<file path="src/rtl/alu_arbiter_if.sv">
// Bus bundle between two requesters, the arbiter and the shared ALU.
// The arbiter takes the slave view; a requester/ALU environment takes the master view.
interface alu_arbiter_if;
    logic        req0_valid;
    logic        req0_ready;
    logic [31:0] req0_a;
    logic [31:0] req0_b;
    logic [4:0]  req0_shamt;
    logic [3:0]  req0_op;
    logic        req1_valid;
    logic        req1_ready;
    logic [31:0] req1_a;
    logic [31:0] req1_b;
    logic [4:0]  req1_shamt;
    logic [3:0]  req1_op;
    logic        rsp0_valid;
    logic        rsp0_ready;
    logic [31:0] rsp0_result;
    logic        rsp0_ovf;
    logic        rsp1_valid;
    logic        rsp1_ready;
    logic [31:0] rsp1_result;
    logic        rsp1_ovf;
    logic [31:0] alu_a;
    logic [31:0] alu_b;
    logic [4:0]  alu_shamt;
    logic [3:0]  alu_ctrl;
    logic [31:0] alu_result;
    logic        alu_ovf;

    modport slave (
        input  req0_valid, req0_a, req0_b, req0_shamt, req0_op,
        input  req1_valid, req1_a, req1_b, req1_shamt, req1_op,
        output req0_ready, req1_ready,
        output rsp0_valid, rsp0_result, rsp0_ovf,
        output rsp1_valid, rsp1_result, rsp1_ovf,
        input  rsp0_ready, rsp1_ready,
        output alu_a, alu_b, alu_shamt, alu_ctrl,
        input  alu_result, alu_ovf
    );

    modport master (
        output req0_valid, req0_a, req0_b, req0_shamt, req0_op,
        output req1_valid, req1_a, req1_b, req1_shamt, req1_op,
        input  req0_ready, req1_ready,
        input  rsp0_valid, rsp0_result, rsp0_ovf,
        input  rsp1_valid, rsp1_result, rsp1_ovf,
        output rsp0_ready, rsp1_ready,
        input  alu_a, alu_b, alu_shamt, alu_ctrl,
        output alu_result, alu_ovf
    );
endinterface

</file>
<file path="src/rtl/alu_arbiter.sv">
// Round-robin arbiter sharing one combinational ALU between two requesters.
// Each operation runs IDLE -> EXEC -> RESP; priority flips to the other side after every response.
module alu_arbiter #(
    parameter bit RR_INIT = 1'b0
) (
    input  logic              clk,
    input  logic              rst_n,
    alu_arbiter_if.slave      io_arb,
    output logic              o_busy,
    output logic [15:0]       o_ops_done
);
    localparam logic [1:0] ST_IDLE = 2'd0;
    localparam logic [1:0] ST_EXEC = 2'd1;
    localparam logic [1:0] ST_RESP = 2'd2;

    logic [1:0]  r_state;
    logic        r_prio;
    logic        r_owner;
    logic [31:0] r_a;
    logic [31:0] r_b;
    logic [4:0]  r_shamt;
    logic [3:0]  r_op;
    logic [31:0] r_result;
    logic        r_ovf;
    logic        r_busy;
    logic [15:0] r_ops_done;

    logic        w_win;
    logic        w_grant0;
    logic        w_grant1;
    logic        w_accept;
    logic        w_rsp_hs;

    // Winner selection and grant/handshake decode; grants are masked while reset is held.
    always_comb begin
        w_win = 1'b0;
        if (io_arb.req0_valid && io_arb.req1_valid) begin
            w_win = r_prio;
        end else if (io_arb.req1_valid) begin
            w_win = 1'b1;
        end else begin
            w_win = 1'b0;
        end
        w_grant0 = rst_n && (r_state == ST_IDLE) && io_arb.req0_valid && (w_win == 1'b0);
        w_grant1 = rst_n && (r_state == ST_IDLE) && io_arb.req1_valid && (w_win == 1'b1);
        w_accept = w_grant0 || w_grant1;
        w_rsp_hs = (r_state == ST_RESP) &&
                   (r_owner ? io_arb.rsp1_ready : io_arb.rsp0_ready);
    end

    // Response ports: only the owner sees the captured result, the other side reads zero.
    always_comb begin
        io_arb.rsp0_valid  = 1'b0;
        io_arb.rsp0_result = 32'd0;
        io_arb.rsp0_ovf    = 1'b0;
        io_arb.rsp1_valid  = 1'b0;
        io_arb.rsp1_result = 32'd0;
        io_arb.rsp1_ovf    = 1'b0;
        if (r_state == ST_RESP) begin
            if (r_owner) begin
                io_arb.rsp1_valid  = 1'b1;
                io_arb.rsp1_result = r_result;
                io_arb.rsp1_ovf    = r_ovf;
            end else begin
                io_arb.rsp0_valid  = 1'b1;
                io_arb.rsp0_result = r_result;
                io_arb.rsp0_ovf    = r_ovf;
            end
        end else begin
            io_arb.rsp0_valid = 1'b0;
            io_arb.rsp1_valid = 1'b0;
        end
    end

    assign io_arb.req0_ready = w_grant0;
    assign io_arb.req1_ready = w_grant1;
    assign io_arb.alu_a      = r_a;
    assign io_arb.alu_b      = r_b;
    assign io_arb.alu_shamt  = r_shamt;
    assign io_arb.alu_ctrl   = r_op;
    assign o_busy            = r_busy;
    assign o_ops_done        = r_ops_done;

    // Main FSM: latch the winning operation, capture the ALU output, then wait for the response handshake.
    always_ff @(posedge clk or negedge rst_n) begin
        if (!rst_n) begin
            r_state    <= ST_IDLE;
            r_prio     <= RR_INIT;
            r_owner    <= 1'b0;
            r_a        <= 32'd0;
            r_b        <= 32'd0;
            r_shamt    <= 5'd0;
            r_op       <= 4'd0;
            r_result   <= 32'd0;
            r_ovf      <= 1'b0;
            r_busy     <= 1'b0;
            r_ops_done <= 16'd0;
        end else begin
            case (r_state)
                ST_IDLE: begin
                    if (w_accept) begin
                        r_owner <= w_grant1;
                        r_a     <= w_grant1 ? io_arb.req1_a     : io_arb.req0_a;
                        r_b     <= w_grant1 ? io_arb.req1_b     : io_arb.req0_b;
                        r_shamt <= w_grant1 ? io_arb.req1_shamt : io_arb.req0_shamt;
                        r_op    <= w_grant1 ? io_arb.req1_op    : io_arb.req0_op;
                        r_state <= ST_EXEC;
                        r_busy  <= 1'b1;
                    end else begin
                        r_state <= ST_IDLE;
                    end
                end
                ST_EXEC: begin
                    // Codes 14/15 are undefined: never pass ALU garbage through.
                    r_result <= (r_op >= 4'd14) ? 32'd0 : io_arb.alu_result;
                    r_ovf    <= (r_op <= 4'd1) ? io_arb.alu_ovf : 1'b0;
                    r_state  <= ST_RESP;
                end
                ST_RESP: begin
                    if (w_rsp_hs) begin
                        r_state    <= ST_IDLE;
                        r_busy     <= 1'b0;
                        r_ops_done <= r_ops_done + 16'd1;
                        r_prio     <= ~r_owner;
                    end else begin
                        r_state <= ST_RESP;
                    end
                end
                default: begin
                    r_state <= ST_IDLE;
                    r_busy  <= 1'b0;
                end
            endcase
        end
    end
endmodule

</file>
<file path="src/flat_wrapper.sv">
// flat-port wrapper written by rule: the top's interface ports become plain ports
module alu_arbiter_flat 
#(
    parameter bit RR_INIT = 1'b0
)
  (clk, rst_n, o_busy, o_ops_done, io_arb_req0_valid, io_arb_req0_a, io_arb_req0_b, io_arb_req0_shamt, io_arb_req0_op, io_arb_req1_valid, io_arb_req1_a, io_arb_req1_b, io_arb_req1_shamt, io_arb_req1_op, io_arb_req0_ready, io_arb_req1_ready, io_arb_rsp0_valid, io_arb_rsp0_result, io_arb_rsp0_ovf, io_arb_rsp1_valid, io_arb_rsp1_result, io_arb_rsp1_ovf, io_arb_rsp0_ready, io_arb_rsp1_ready, io_arb_alu_a, io_arb_alu_b, io_arb_alu_shamt, io_arb_alu_ctrl, io_arb_alu_result, io_arb_alu_ovf);
  alu_arbiter_if io_arb_i ();
  input  logic clk;
  input  logic rst_n;
  output logic o_busy;
  output logic [15:0] o_ops_done;
  input wire logic [$bits(io_arb_i.req0_valid)-1:0] io_arb_req0_valid;
  input wire logic [$bits(io_arb_i.req0_a)-1:0] io_arb_req0_a;
  input wire logic [$bits(io_arb_i.req0_b)-1:0] io_arb_req0_b;
  input wire logic [$bits(io_arb_i.req0_shamt)-1:0] io_arb_req0_shamt;
  input wire logic [$bits(io_arb_i.req0_op)-1:0] io_arb_req0_op;
  input wire logic [$bits(io_arb_i.req1_valid)-1:0] io_arb_req1_valid;
  input wire logic [$bits(io_arb_i.req1_a)-1:0] io_arb_req1_a;
  input wire logic [$bits(io_arb_i.req1_b)-1:0] io_arb_req1_b;
  input wire logic [$bits(io_arb_i.req1_shamt)-1:0] io_arb_req1_shamt;
  input wire logic [$bits(io_arb_i.req1_op)-1:0] io_arb_req1_op;
  output wire logic [$bits(io_arb_i.req0_ready)-1:0] io_arb_req0_ready;
  output wire logic [$bits(io_arb_i.req1_ready)-1:0] io_arb_req1_ready;
  output wire logic [$bits(io_arb_i.rsp0_valid)-1:0] io_arb_rsp0_valid;
  output wire logic [$bits(io_arb_i.rsp0_result)-1:0] io_arb_rsp0_result;
  output wire logic [$bits(io_arb_i.rsp0_ovf)-1:0] io_arb_rsp0_ovf;
  output wire logic [$bits(io_arb_i.rsp1_valid)-1:0] io_arb_rsp1_valid;
  output wire logic [$bits(io_arb_i.rsp1_result)-1:0] io_arb_rsp1_result;
  output wire logic [$bits(io_arb_i.rsp1_ovf)-1:0] io_arb_rsp1_ovf;
  input wire logic [$bits(io_arb_i.rsp0_ready)-1:0] io_arb_rsp0_ready;
  input wire logic [$bits(io_arb_i.rsp1_ready)-1:0] io_arb_rsp1_ready;
  output wire logic [$bits(io_arb_i.alu_a)-1:0] io_arb_alu_a;
  output wire logic [$bits(io_arb_i.alu_b)-1:0] io_arb_alu_b;
  output wire logic [$bits(io_arb_i.alu_shamt)-1:0] io_arb_alu_shamt;
  output wire logic [$bits(io_arb_i.alu_ctrl)-1:0] io_arb_alu_ctrl;
  input wire logic [$bits(io_arb_i.alu_result)-1:0] io_arb_alu_result;
  input wire logic [$bits(io_arb_i.alu_ovf)-1:0] io_arb_alu_ovf;
  assign io_arb_i.req0_valid = io_arb_req0_valid;
  assign io_arb_i.req0_a = io_arb_req0_a;
  assign io_arb_i.req0_b = io_arb_req0_b;
  assign io_arb_i.req0_shamt = io_arb_req0_shamt;
  assign io_arb_i.req0_op = io_arb_req0_op;
  assign io_arb_i.req1_valid = io_arb_req1_valid;
  assign io_arb_i.req1_a = io_arb_req1_a;
  assign io_arb_i.req1_b = io_arb_req1_b;
  assign io_arb_i.req1_shamt = io_arb_req1_shamt;
  assign io_arb_i.req1_op = io_arb_req1_op;
  assign io_arb_req0_ready = io_arb_i.req0_ready;
  assign io_arb_req1_ready = io_arb_i.req1_ready;
  assign io_arb_rsp0_valid = io_arb_i.rsp0_valid;
  assign io_arb_rsp0_result = io_arb_i.rsp0_result;
  assign io_arb_rsp0_ovf = io_arb_i.rsp0_ovf;
  assign io_arb_rsp1_valid = io_arb_i.rsp1_valid;
  assign io_arb_rsp1_result = io_arb_i.rsp1_result;
  assign io_arb_rsp1_ovf = io_arb_i.rsp1_ovf;
  assign io_arb_i.rsp0_ready = io_arb_rsp0_ready;
  assign io_arb_i.rsp1_ready = io_arb_rsp1_ready;
  assign io_arb_alu_a = io_arb_i.alu_a;
  assign io_arb_alu_b = io_arb_i.alu_b;
  assign io_arb_alu_shamt = io_arb_i.alu_shamt;
  assign io_arb_alu_ctrl = io_arb_i.alu_ctrl;
  assign io_arb_i.alu_result = io_arb_alu_result;
  assign io_arb_i.alu_ovf = io_arb_alu_ovf;
  alu_arbiter #(.RR_INIT(RR_INIT)) u_core (.clk(clk), .rst_n(rst_n), .io_arb(io_arb_i), .o_busy(o_busy), .o_ops_done(o_ops_done));
endmodule
</file>
<file path="config.mk">
export PLATFORM = asap7
export DESIGN_NAME = alu_arbiter_flat
export DESIGN_NICKNAME = d
export VERILOG_FILES = /design/src/rtl/alu_arbiter_if.sv /design/src/rtl/alu_arbiter.sv /design/src/flat_wrapper.sv
export SDC_FILE = /design/constraint.sdc
export NUM_CORES = 1
export LEC_CHECK = 0
export ABC_AREA = 1
export BUFFER_PORTS_ARGS = -buffer_cell BUFx2_ASAP7_75t_R
export CORE_MARGIN = 1
export CORE_UTILIZATION = 50
export CORNER = TC
export DETAILED_ROUTE_END_ITERATION = 10
export PLACE_DENSITY_LB_ADDON = 0.3
export SLEW_MARGIN = 20
export SYNTH_ARGS = -nofsm -noshare
export SYNTH_HDL_FRONTEND = slang
export SYNTH_SLANG_ARGS = --single-unit
</file>
<file path="constraint.sdc">
# times in ps, capacitances in fF
create_clock -name clk -period 670 [get_ports clk]
set_clock_uncertainty 15 [all_clocks]
set_input_delay 33.5 -clock clk [delete_from_list [all_inputs] [get_ports clk]]
set_output_delay 33.5 -clock clk [all_outputs]
set_load 1 [all_outputs]
</file>
; ---- Yosys cells after proc, flatten, opt, wreduce, memory -nomap -nowiden
; Index checks and enable logic that the tools add are counted.
[word_totals]
ff_bits = 127
inputBits = 185
out_inout_bits = 160
elab_cells = 60
[classes]
addsub = 1
magnitude_cmp = 2
eq_ne = 4
mux = 27
bitwise = 3
reduce_logical = 12
[op_table]
columns = op, n
row1 = two-way mux 32 bit, 7
row2 = "adder 16 x 1 -> 16 bit, second input constant", 1
row3 = two-way mux 1 bit, 15
row4 = logical AND 1 bit, 7
row5 = one-hot mux 2 bit (3 select lines), 1
row6 = two-way mux 5 bit, 1
row7 = ">= comparator 4 bit, second input constant", 1
row8 = "less-or-equal comparator 4 x 1 -> 1 bit, second input constant", 1
row9 = two-way mux 4 bit, 1
row10 = "!= test 2 x 1 -> 1 bit, second input constant", 2
row11 = AND reduction 2 bit, 2
row12 = NOT 1 bit, 3
row13 = one-hot mux 1 bit (3 select lines), 1
row14 = AND reduction 3 bit, 1
row15 = "equality test 2 x 1 -> 1 bit, second input constant", 1
row16 = "equality test 2 bit, second input constant", 1
row17 = zero test 2 bit, 1
row18 = two-way mux 2 bit, 1
row19 = logical OR 1 bit, 1

; ---- Longest topological paths before layout
; Gate-level depths: netlist of run 1.
[depth]
ltp_word = 7
mapped_depth = 8

; ---- Worst setup path after synthesis of run 1
; OpenSTA, ideal clock, no wires.
[synth_timing]
path_kind = register -> register
from = register u_core.r_state[1]
to = register u_core.r_a[0], in the netlist u_core.io_arb.alu_a[0]
t_arrival_ps = 249.2
t_required_ps = 631.7
path_slack_ps = 382.4
stages_incl_launch_ff = 8
path_buffers = 2
synth_period_minus_slack_ps = 287.6
path_cell_list = DFFASRHQNx1 -> INVx1 -> OR3x1 -> AOI21x1 -> BUFx3 -> BUFx3 -> OAI21x1 -> OAI21x1
[synth_via]
elab_chain_cells = 6
[synth_rtl]
columns = element, line_no
row1 = "start, declared", alu_arbiter.sv:16  ; logic [1:0] r_state;
row2 = "start signal, assigned", alu_arbiter.sv:87  ; r_state <= ST_IDLE;
row3 = "start signal, assigned", alu_arbiter.sv:107  ; r_state <= ST_EXEC;
row4 = "start signal, assigned", alu_arbiter.sv:110  ; r_state <= ST_IDLE;
row5 = zero test 2 bit *, "alu_arbiter.sv:44, alu_arbiter.sv:45, alu_arbiter.sv:99"
row6 = logical AND 1 bit, "alu_arbiter.sv:44, alu_arbiter.sv:45"
row7 = logical AND 1 bit (on tied branches) (2 in series), "alu_arbiter.sv:44, alu_arbiter.sv:45"
row8 = logical OR 1 bit, alu_arbiter.sv:46  ; w_accept = w_grant0 || w_grant1;
row9 = AND reduction 2 bit (no line), -
row10 = "end signal, assigned", alu_arbiter.sv:103  ; r_a <= w_grant1 ? io_arb.req1_a : io_arb.req0_a;
row11 = "end, declared", alu_arbiter.sv:19  ; logic [31:0] r_a;
; Mark *: on every way between the ends. The rest lies on a longest branch, timed or not.
; A chain may end at the register's enable or synchronous reset.

; ---- Worst setup path in the final report of run 1
[layout_timing]
from = register u_core.r_state[0]
to = output io_arb_req1_ready
[layout_via]
elab_chain_cells = 4
[layout_rtl]
columns = element, line_no
row1 = zero test 2 bit, alu_arbiter.sv:45  ; w_grant1 = rst_n && (r_state == ST_IDLE) && io_arb.req1_valid && (w_win == 1'b1);
row2 = logical AND 1 bit (3 in series), alu_arbiter.sv:45
row3 = "end, declared", flat_wrapper.sv:23  ; output wire logic [$bits(io_arb_i.req1_ready)-1:0] io_arb_req1_ready;
; Every way passes these cells.

==> results of run 1 <==
[worst max-delay path: cells and delay by family, from the launching register on]
| family | cells | cell delay (ps) |
|---|---|---|
| buffers and inverters | 5 | 177 |
| flip-flops | 1 | 68 |
| AND/OR/NAND/NOR | 2 | 56 |
[placed cells by master, fill, tap and decap left out, drive strengths merged]
cell type,count
OA21,4
BUF,838
NOR2,25
AND3,100
AND5,1
NAND2,85
OR3,2
OAI21,148
AND2,78
AO21,38
INV,230
AOI21,6
TIEHI,127
NOR3,6
OR5,1
AOI22,1
XOR2,7
DFFASRHQN,127
NAND3,6
[registers in the layout (all words and copies together) (netlist names)]
name and flops:
u_core.o_ops_done 16, u_core.r_owner 1, u_core.r_ovf 1, u_core.r_result 32
u_core.r_prio 1, u_core.io_arb.alu_ctrl 4, u_core.o_busy 1, u_core.io_arb.alu_a 32
u_core.io_arb.alu_shamt 5, u_core.io_arb.alu_b 32, u_core.r_state 2
[worst min path at each step]
stage                          start                      to  cells after the start
3_5_place_dp            u_core.r_ovf            u_core.r_ovf                      1
3_3_place_gp            u_core.r_ovf            u_core.r_ovf                      1
6_report           io_arb_req0_valid       u_core.r_state[0]                      4
2_1_floorplan                  rst_n  u_core.io_arb.alu_a[0]                      0
5_1_grt                        rst_n      u_core.r_result[9]                      4
4_1_cts        io_arb_alu_result[27]     u_core.r_result[27]                      3
[cell families (layout without fill, tap and decap cells)]
group / Yosys count / count (layout) / share of synthesized area, %
buffers and inverters: 274 / 1068 / 12.30
and+or+nand+nor: 304 / 304 / 24.47
DFF: 127 / 127 / 42.79
xor gates and xnor gates: 7 / 7 / 0.9978
other: 1 / 127 / 0.03888
AOI/OAI and AO/OA: 197 / 197 / 19.41
[layer usage]
metal | up-vias | GRT usage (%) | wire length [µm]
M4 | 249 | 7.370 | 688
M2 | 6327 | 29.03 | 1126
M5 | 2 | 5.299 | 250
M3 | 1372 | 29.13 | 1996
M1 | 4471 | - | -
M6 | 2 | 0 | 0
M7 | - | 0 | 4
[final cells by class]
type                       count  area [µm²]  share of cell area (%)
clock inverter                12       1.064                  0.5819
timing repair buffer         818       61.19                   33.46
clock buffer                  20       3.689                   2.017
sequential                   127       48.14                   26.32
tie                          127       5.555                   3.037
tap                          110       3.208                   1.754
inverter                     218       9.564                   5.229
multi-input combinational    508       50.49                   27.60
[per-stage QoR]
step / power, mW / setup slack [ps]
3_5_place_dp: 0.9457 / 248.8
5_1_grt: 1.379 / 197.9
2_1_floorplan: 0.7903 / 382.4
6_report: 1.343 / 194.5
4_1_cts: 1.270 / 220.2
3_3_place_gp: 0.9405 / 251.5
[report_power, final]
part	switching [mW]	internal, mW	total, mW	leakage [nW]
Clock	0.104	0.121	0.224	6.66
Combinational	0.392	0.331	0.723	120
Sequential	0.0410	0.355	0.396	21.7
Total	0.537	0.806	1.34	149
[cells in the mapped netlist]
master	n	area (µm²)
INVx1	218	9.535
OAI21x1	148	17.26
DFFASRHQNx1	127	48.14
AND3x1	100	8.748
NAND2x1	85	7.436
AND2x2	78	6.823
BUFx2	41	2.989
AO21x1	38	3.324
NOR2x1	25	2.187
BUFx3	15	1.312
XOR2x2	7	1.123
AOI21x1	6	0.6998
NAND3x1	6	0.9623
NOR3x1	6	0.9623
OA21x2	4	0.4082
OR3x1	2	0.1750
AND5x1	1	0.1166
AOI22x1	1	0.1458
OR5x1	1	0.1166
TIEHIx1	1	0.04374
[what timing repair did]
action,CTS,global route
endpoints found under the hold margin,156,106
resized for setup,0,0
hold buffers,298,163
==> results.yml, run 1 <==
drt:
  first_iter_violations: 268
  routed_via_density: 6.404
  first_pass_iters: 4
  wl_per_cell_um: 2.096
  totalWireLength_um: 4066
  route.vias.total: 12420
  drc: 0
  drtAntennaViolNets: 0
clocking:
  htree_levels: 4
  cts-root-buf: "BUFx4"
  cts_setup_buffers: 0
  numCtsBuffers: 17
  clkSlewWorstSetupHoldPaths_ps: 15
  cts_tree: "built"
  clock_latency_ps: 84
  ctsLongestPathBuffers: 2
  cts_sinks: 127
run_status:
  status: "complete, no violations"
job:
  max_cap_viol_count: 0
finish:
  antenna_cells: 0
  final_net_count: 2002
  drive_above_1_share_pct: 51.37
  final_cells: 1940
  fin_util_pct: 82.34
  fillerInstances: 853
  syn_to_final_growth_pct: 62.56
  final_design_area_no_fill_um2: 182.9
timing:
  maxSlewHeadroom_pct: 16.24
  period_share_pct: 70.97
  clock.fmax_mhz: 2103
  timing.hold.ws_ps: 0.5934
  fin_setup_tns_ps: 0
  setup_viol: 0
  finalMaxSlewViolations: 0
  hold_viol: 0
  post-route-min-period_ps: 475.5
  rsz0062_at_grt: "no"
  worst_slew_pin_slew_ps: 268.0
die:
  ios: 345
  fp.dieH_um: 17
  die_w_um: 17
  initial_core_util_pct: 50.65
  die_area_um2: 289.0
  coreArea_um2: 222.1
  rows: 55
critical_path:
  r2r_setup_slack_ps: 230
  worstSetupPathType: "flop to primary output"
  rr_worst_depth: 8
  cpMaxStageDelayCell: "DFFASRHQNx1"
  endpoint_kind: "primary output"
  crit_start: "u_core.r_state[0]"
  crit_top_cell: "BUFx24"
  r2r-start: "u_core.r_state[0]"
  endpoint: "io_arb_req1_ready"
  cp-start-kind: "flop"
  worstPathRequired_ps: 622
  critical_path_arrival_ps: 427
  r2r-end: "u_core.io_arb.alu_b[3]"
  path_cells: "INVx1 -> OR3x1 -> NOR2x1 -> BUFx6f -> BUFx24 -> BUFx24 -> BUFx2"
  cp_max_fo: 69
  slowest_delay_ps: 68
global_route:
  grt_pass1_vias: 10740
  overflow: 0
  grt_max_degree: 149
  grt_usage_pct: 14.38
  grt_pass1_wl_um: 5284
power:
  p_per_area_nw_per_um2: 7345
  p_leak_nw: 148.5
  ir_drop_uv: 3476
placed_design:
  gp_congestion: 0.5643
  place_area_um2: 142.9
  dp.cells: 1442
  dp_hpwl_um: 2039
  io_buffers: 344
synth:
  yosys_register_bits: 127
  netlist_area_um2: 112.5
  synth_cells: 910
  avgSynthCellArea_um2: 0.1236
  ys_warn_count: 1
  ys_seq_area_share_pct: 42.79
  ys_types: 20
worst_hold_path:
  hold_path.class: "input pin to flop"
No activity file was read; power rests on OpenSTA's default activity.
==> inputs of run 2 (changes only) <==
- clock period: 670 -> 445 ps (I/O delays scaled with it)
==> results.yml, run 2 (same netlist as run 1, synthesis figures left out) <==
clocking:
  ctsLongestPathBuffers: 2
  cts_tree: "built"
  clock_latency_ps: 82
  htree_levels: 4
  clkSlewWorstSetupHoldPaths_ps: 15
  cts_sinks: 127
  cts-root-buf: "BUFx4"
  ctsResizeCount: 0
  numCtsBuffers: 17
die:
  fp.dieH_um: 17
  ios: 345
  coreArea_um2: 222.1
  rows: 55
  initial_core_util_pct: 50.65
  die_area_um2: 289.0
  die_w_um: 17
timing:
  timing.hold.ws_ps: 1.975
  setup_viol: 0
  post-route-min-period_ps: 417.0
  hold_viol: 0
  fin_setup_tns_ps: 0
  worst_slew_pin_slew_ps: 239.2
  finalMaxSlewViolations: 0
  clock.fmax_mhz: 2398
  period_share_pct: 93.70
  maxSlewHeadroom_pct: 25.25
  rsz0062_at_grt: "no"
drt:
  first_iter_violations: 241
  wl_m4_um: 743
  wl_m2_um: 1177
  route.vias.total: 13040
  drtAntennaViolNets: 0
  routed_via_density: 6.447
  totalWireLength_um: 4444
  first_pass_iters: 4
  wl_m3_um: 2205
  dr.max_layer_used: "M7"
  wl_per_cell_um: 2.197
  drc: 0
run_status:
  status: "complete, no violations"
critical_path:
  cp-start-kind: "flop"
  worstSetupPathType: "flop to primary output"
  rr_worst_depth: 8
  cp_max_fo: 148
  critical_path_arrival_ps: 380
  endpoint_kind: "primary output"
  worstPathRequired_ps: 408
finish:
  final_design_area_no_fill_um2: 188.5
  final_common_cell: "BUFx2"
  drive_above_1_share_pct: 53.48
  fillerInstances: 819
  antenna_cells: 0
  final_cells: 2023
  final_cell_mix: "BUFx2, INVx1, OAI21x1"
  syn_to_final_growth_pct: 67.51
  final_net_count: 2085
worst_hold_path:
  hold-path-cell-count: 6
  hold_path.class: "input pin to flop"
power:
  p_leak_nw: 153.1
  p_per_area_nw_per_um2: 10900
  ir_drop_uv: 5176
global_route:
  grt_pass1_vias: 10720
  overflow: 0
  grt_max_degree: 149
  grt_usage_pct: 14.42
  grt_pass1_wl_um: 5297
placed_design:
  dp.cells: 1446
  dp_hpwl_um: 2107
  place_area_um2: 143.8
  gp_congestion: 0.5683
  io_buffers: 344
job:
  max_cap_viol_count: 0
[run 2: changes by cell type in the layout (fill, tap and decap cells not counted)]
cell,before,now
BUFx6f,5,3
INVx3,5,3
BUFx24,3,1
BUFx2,806,889
BUFx3,5,7
BUFx10,16,18
BUFx8,1,2
INVx5,3,2
INVx4,4,6
[run 2: cell type report]
cell class / count / area, µm² / share of cell area (%)
repair buffers: 901 / 66.53 / 35.30
multi-input cells: 508 / 50.49 / 26.79
flip-flops and latches: 127 / 48.14 / 25.54
inverters: 218 / 9.564 / 5.075
tie cells: 127 / 5.555 / 2.947
clock buffers: 21 / 3.995 / 2.120
well taps: 110 / 3.208 / 1.702
clock inverters: 11 / 0.9914 / 0.5260
[run 2: critical path, stage by stage (launching register included)]
cell and delay [ps]:
DFFASRHQNx1 69, INVx1 24, OR3x1 40, NOR2x1 21, BUFx24 34, BUFx2 48
[run 2: layer usage]
metal / global-route usage, % / vias up
M1: - / 4637
M2: 29.02 / 6548
M3: 29.95 / 1549
M4: 6.641 / 299
M5: 5.228 / 6
M6: 0 / 4
M7: 0 / -
[run 2: path summary, 6_finish.rpt]
check	slack (ps)	endpoint	start
max	28	io_arb_req1_ready	u_core.r_state[0]
min	2	u_core.o_busy	io_arb_rsp1_ready
max reg2reg	60	u_core.io_arb.alu_b[6]	u_core.r_state[0]
min reg2reg	41	u_core.r_ovf	u_core.r_ovf
max in group asynchronous	312	u_core.io_arb.alu_b[10]	rst_n
min in group asynchronous	6	u_core.o_ops_done[9]	rst_n
[run 2: repair_timing]
| item | in CTS | in global routing |
|---|---|---|
| hold buffers | 297 | 248 |
| setup buffers | 0 | 0 |
| hold endpoints to repair | 190 | 108 |
[run 2: stage by stage]
step | utilization [%] | setup WS (ps) | power (mW)
floorplan | - | 157.4 | 1.190
global placement | 64.72 | 114.5 | 1.417
detailed placement | 64.72 | 107.2 | 1.427
CTS | 76.71 | 42.21 | 1.928
global route | 84.85 | 20.09 | 2.105
finish | 84.85 | 28.03 | 2.054
[run 2: power breakdown]
part           internal [mW]  switching, mW  total, mW  leakage (nW)
registers              0.535         0.0687      0.603          21.7
clock network          0.195          0.156      0.351          7.06
logic                  0.502          0.598       1.10           124
total                   1.23          0.822       2.05           153
==> inputs of run 3 (changes only) <==
- RECOVER_POWER: default -> 50
==> results.yml, run 3 (same netlist as run 1, synthesis figures left out) <==
power:
  p_per_area_nw_per_um2: 10910
  power.switching_mw: 0.8231
  pwr-share-comb_pct: 53.6
  internal-power_mw: 1.232
  p_leak_nw: 153.1
  pwr-share-seq_pct: 29.4
  p_sw_share_pct: 40.04
  clkPwrFrac_pct: 17.1
  ir_drop_uv: 5187
drt:
  wl_m4_um: 727
  routed_via_density: 6.420
  totalWireLength_um: 4448
  wl_m3_um: 2210
  first_pass_iters: 4
  route.vias.total: 12990
  drtAntennaViolNets: 0
  first_iter_violations: 255
  drc: 0
  wl_m2_um: 1188
  wl_per_cell_um: 2.199
timing:
  worst_slew_pin_slew_ps: 326.1
  setup_viol: 0
  finalMaxSlewViolations: 25
  post-route-min-period_ps: 430.2
  rsz0062_at_grt: "no"
  fin_setup_tns_ps: 0
  hold_viol: 0
  period_share_pct: 96.68
  clock.fmax_mhz: 2324
  maxSlewHeadroom_pct: -1.901
finish:
  final_cells: 2023
  fin_util_pct: 84.84
  fillerInstances: 819
  syn_to_final_growth_pct: 67.49
  antenna_cells: 0
  final_net_count: 2085
  final_common_cell: "BUFx2"
  drive_above_1_share_pct: 53.48
  final_cell_mix: "BUFx2, INVx1, OAI21x1"
  final_design_area_no_fill_um2: 188.4
critical_path:
  critical_path_arrival_ps: 393
  cpMaxStageDelayCell: "DFFASRHQNx1"
  worstSetupPathType: "flop to primary output"
  path_cells: "INVx1 -> OR3x1 -> NOR2x1 -> BUFx24 -> BUFx2"
  endpoint_kind: "primary output"
  slowest_delay_ps: 71
  cp-start-kind: "flop"
  worstPathRequired_ps: 408
  crit_start: "u_core.r_state[0]"
  cp_max_fo: 148
  r2r-start: "u_core.r_state[0]"
  r2r_setup_slack_ps: 48
clocking:
  htree_levels: 4
  cts_setup_buffers: 0
  cts_sinks: 127
  numCtsBuffers: 17
  clkSlewWorstSetupHoldPaths_ps: 15
  clock_latency_ps: 83
  cts-root-buf: "BUFx4"
  ctsLongestPathBuffers: 2
  cts_tree: "built"
run_status:
  status: "finished, violations left"
  violations: "max-slew violations"
global_route:
  grt_pass1_vias: 10720
  top_usage_layer: "M3"
  grt_pass1_wl_um: 5297
  overflow: 0
  grt_usage_pct: 14.42
  grtUsagem2_pct: 29.02
  grt_max_degree: 149
  grt_util_m4_pct: 6.641
  use_m3_pct: 29.95
worst_hold_path:
  hold_path.class: "input pin to flop"
  worstHoldStart: "io_arb_rsp1_ready"
die:
  die_w_um: 17
  rows: 55
  ios: 345
  initial_core_util_pct: 50.65
  fp.dieH_um: 17
  die_area_um2: 289.0
  coreArea_um2: 222.1
placed_design:
  io_buffers: 344
  place_area_um2: 143.8
  dp.cells: 1446
  dp_hpwl_um: 2107
  gp_congestion: 0.5683
job:
  max_cap_viol_count: 0
-- run 3: cell count changes in the layout (fill, tap and decap cells not counted) --
| cell | before | now |
|---|---|---|
| BUFx3 | 7 | 5 |
| BUFx2 | 889 | 891 |
-- run 3: metrics by stage --
stage / hold slack (ps) / total power, mW / setup slack [ps]
after floorplan: -13.91 / 1.190 / 157.4
after global placement: 9.284 / 1.417 / 114.5
after detailed placement: 9.328 / 1.427 / 107.2
after CTS: -46.12 / 1.928 / 42.21
after global routing: 2.951 / 2.105 / 20.09
final: 3.003 / 2.056 / 14.80
-- run 3: final timing paths --
kind | end | depth (start not counted)
setup / recovery | io_arb_req1_ready | 5
hold / removal | u_core.o_busy | 6
setup reg to reg | u_core.io_arb.alu_b[6] | 8
hold reg to reg | u_core.r_ovf | 1
max in group asynchronous | u_core.io_arb.alu_b[10] | 5
min in group asynchronous | u_core.o_ops_done[9] | 6
-- run 3: per-layer routing --
| metal | part of all wire [%] | vias to the layer above |
|---|---|---|
| M7 | 0.22 | - |
| M6 | 0.13 | 4 |
| M5 | 6.9 | 6 |
| M4 | 16 | 289 |
| M3 | 50 | 1516 |
| M2 | 27 | 6535 |
| M1 | - | 4637 |
-- run 3: repair_timing --
| action | CTS | global route |
|---|---|---|
| endpoints found under the hold margin | 190 | 108 |
| gates resized for setup | 0 | 0 |
| hold buffers | 297 | 248 |
| endpoints found under the setup margin | 0 | 0 |
-- run 3: area by class of cell --
| cell class | instances | area (µm²) | area share [%] |
|---|---|---|---|
| clock buffers | 21 | 3.995 | 2.120 |
| clock inverters | 11 | 0.9914 | 0.5261 |
| inverters | 218 | 9.564 | 5.075 |
| multi-input cells | 508 | 50.49 | 26.79 |
| flip-flops and latches | 127 | 48.14 | 25.55 |
| well taps | 110 | 3.208 | 1.702 |
| tie cells | 127 | 5.555 | 2.948 |
| repair buffers | 901 | 66.50 | 35.29 |
-- run 3: critical path, delay by kind of cell, from the launching register on --
family,cells,cell delay [ps]
flip-flops,1,71
buffers and inverters,3,120
AND/OR/NAND/NOR,2,47
-- run 3: power groups by stage --
stage,Combinational [mW],Clock (mW),Sequential (mW)
6_report,1.10,0.351,0.604
3_3_place_gp,0.822,0,0.595
2_1_floorplan,0.603,0,0.587
5_1_grt,1.14,0.360,0.609
4_1_cts,0.989,0.347,0.592
3_5_place_dp,0.828,0,0.599
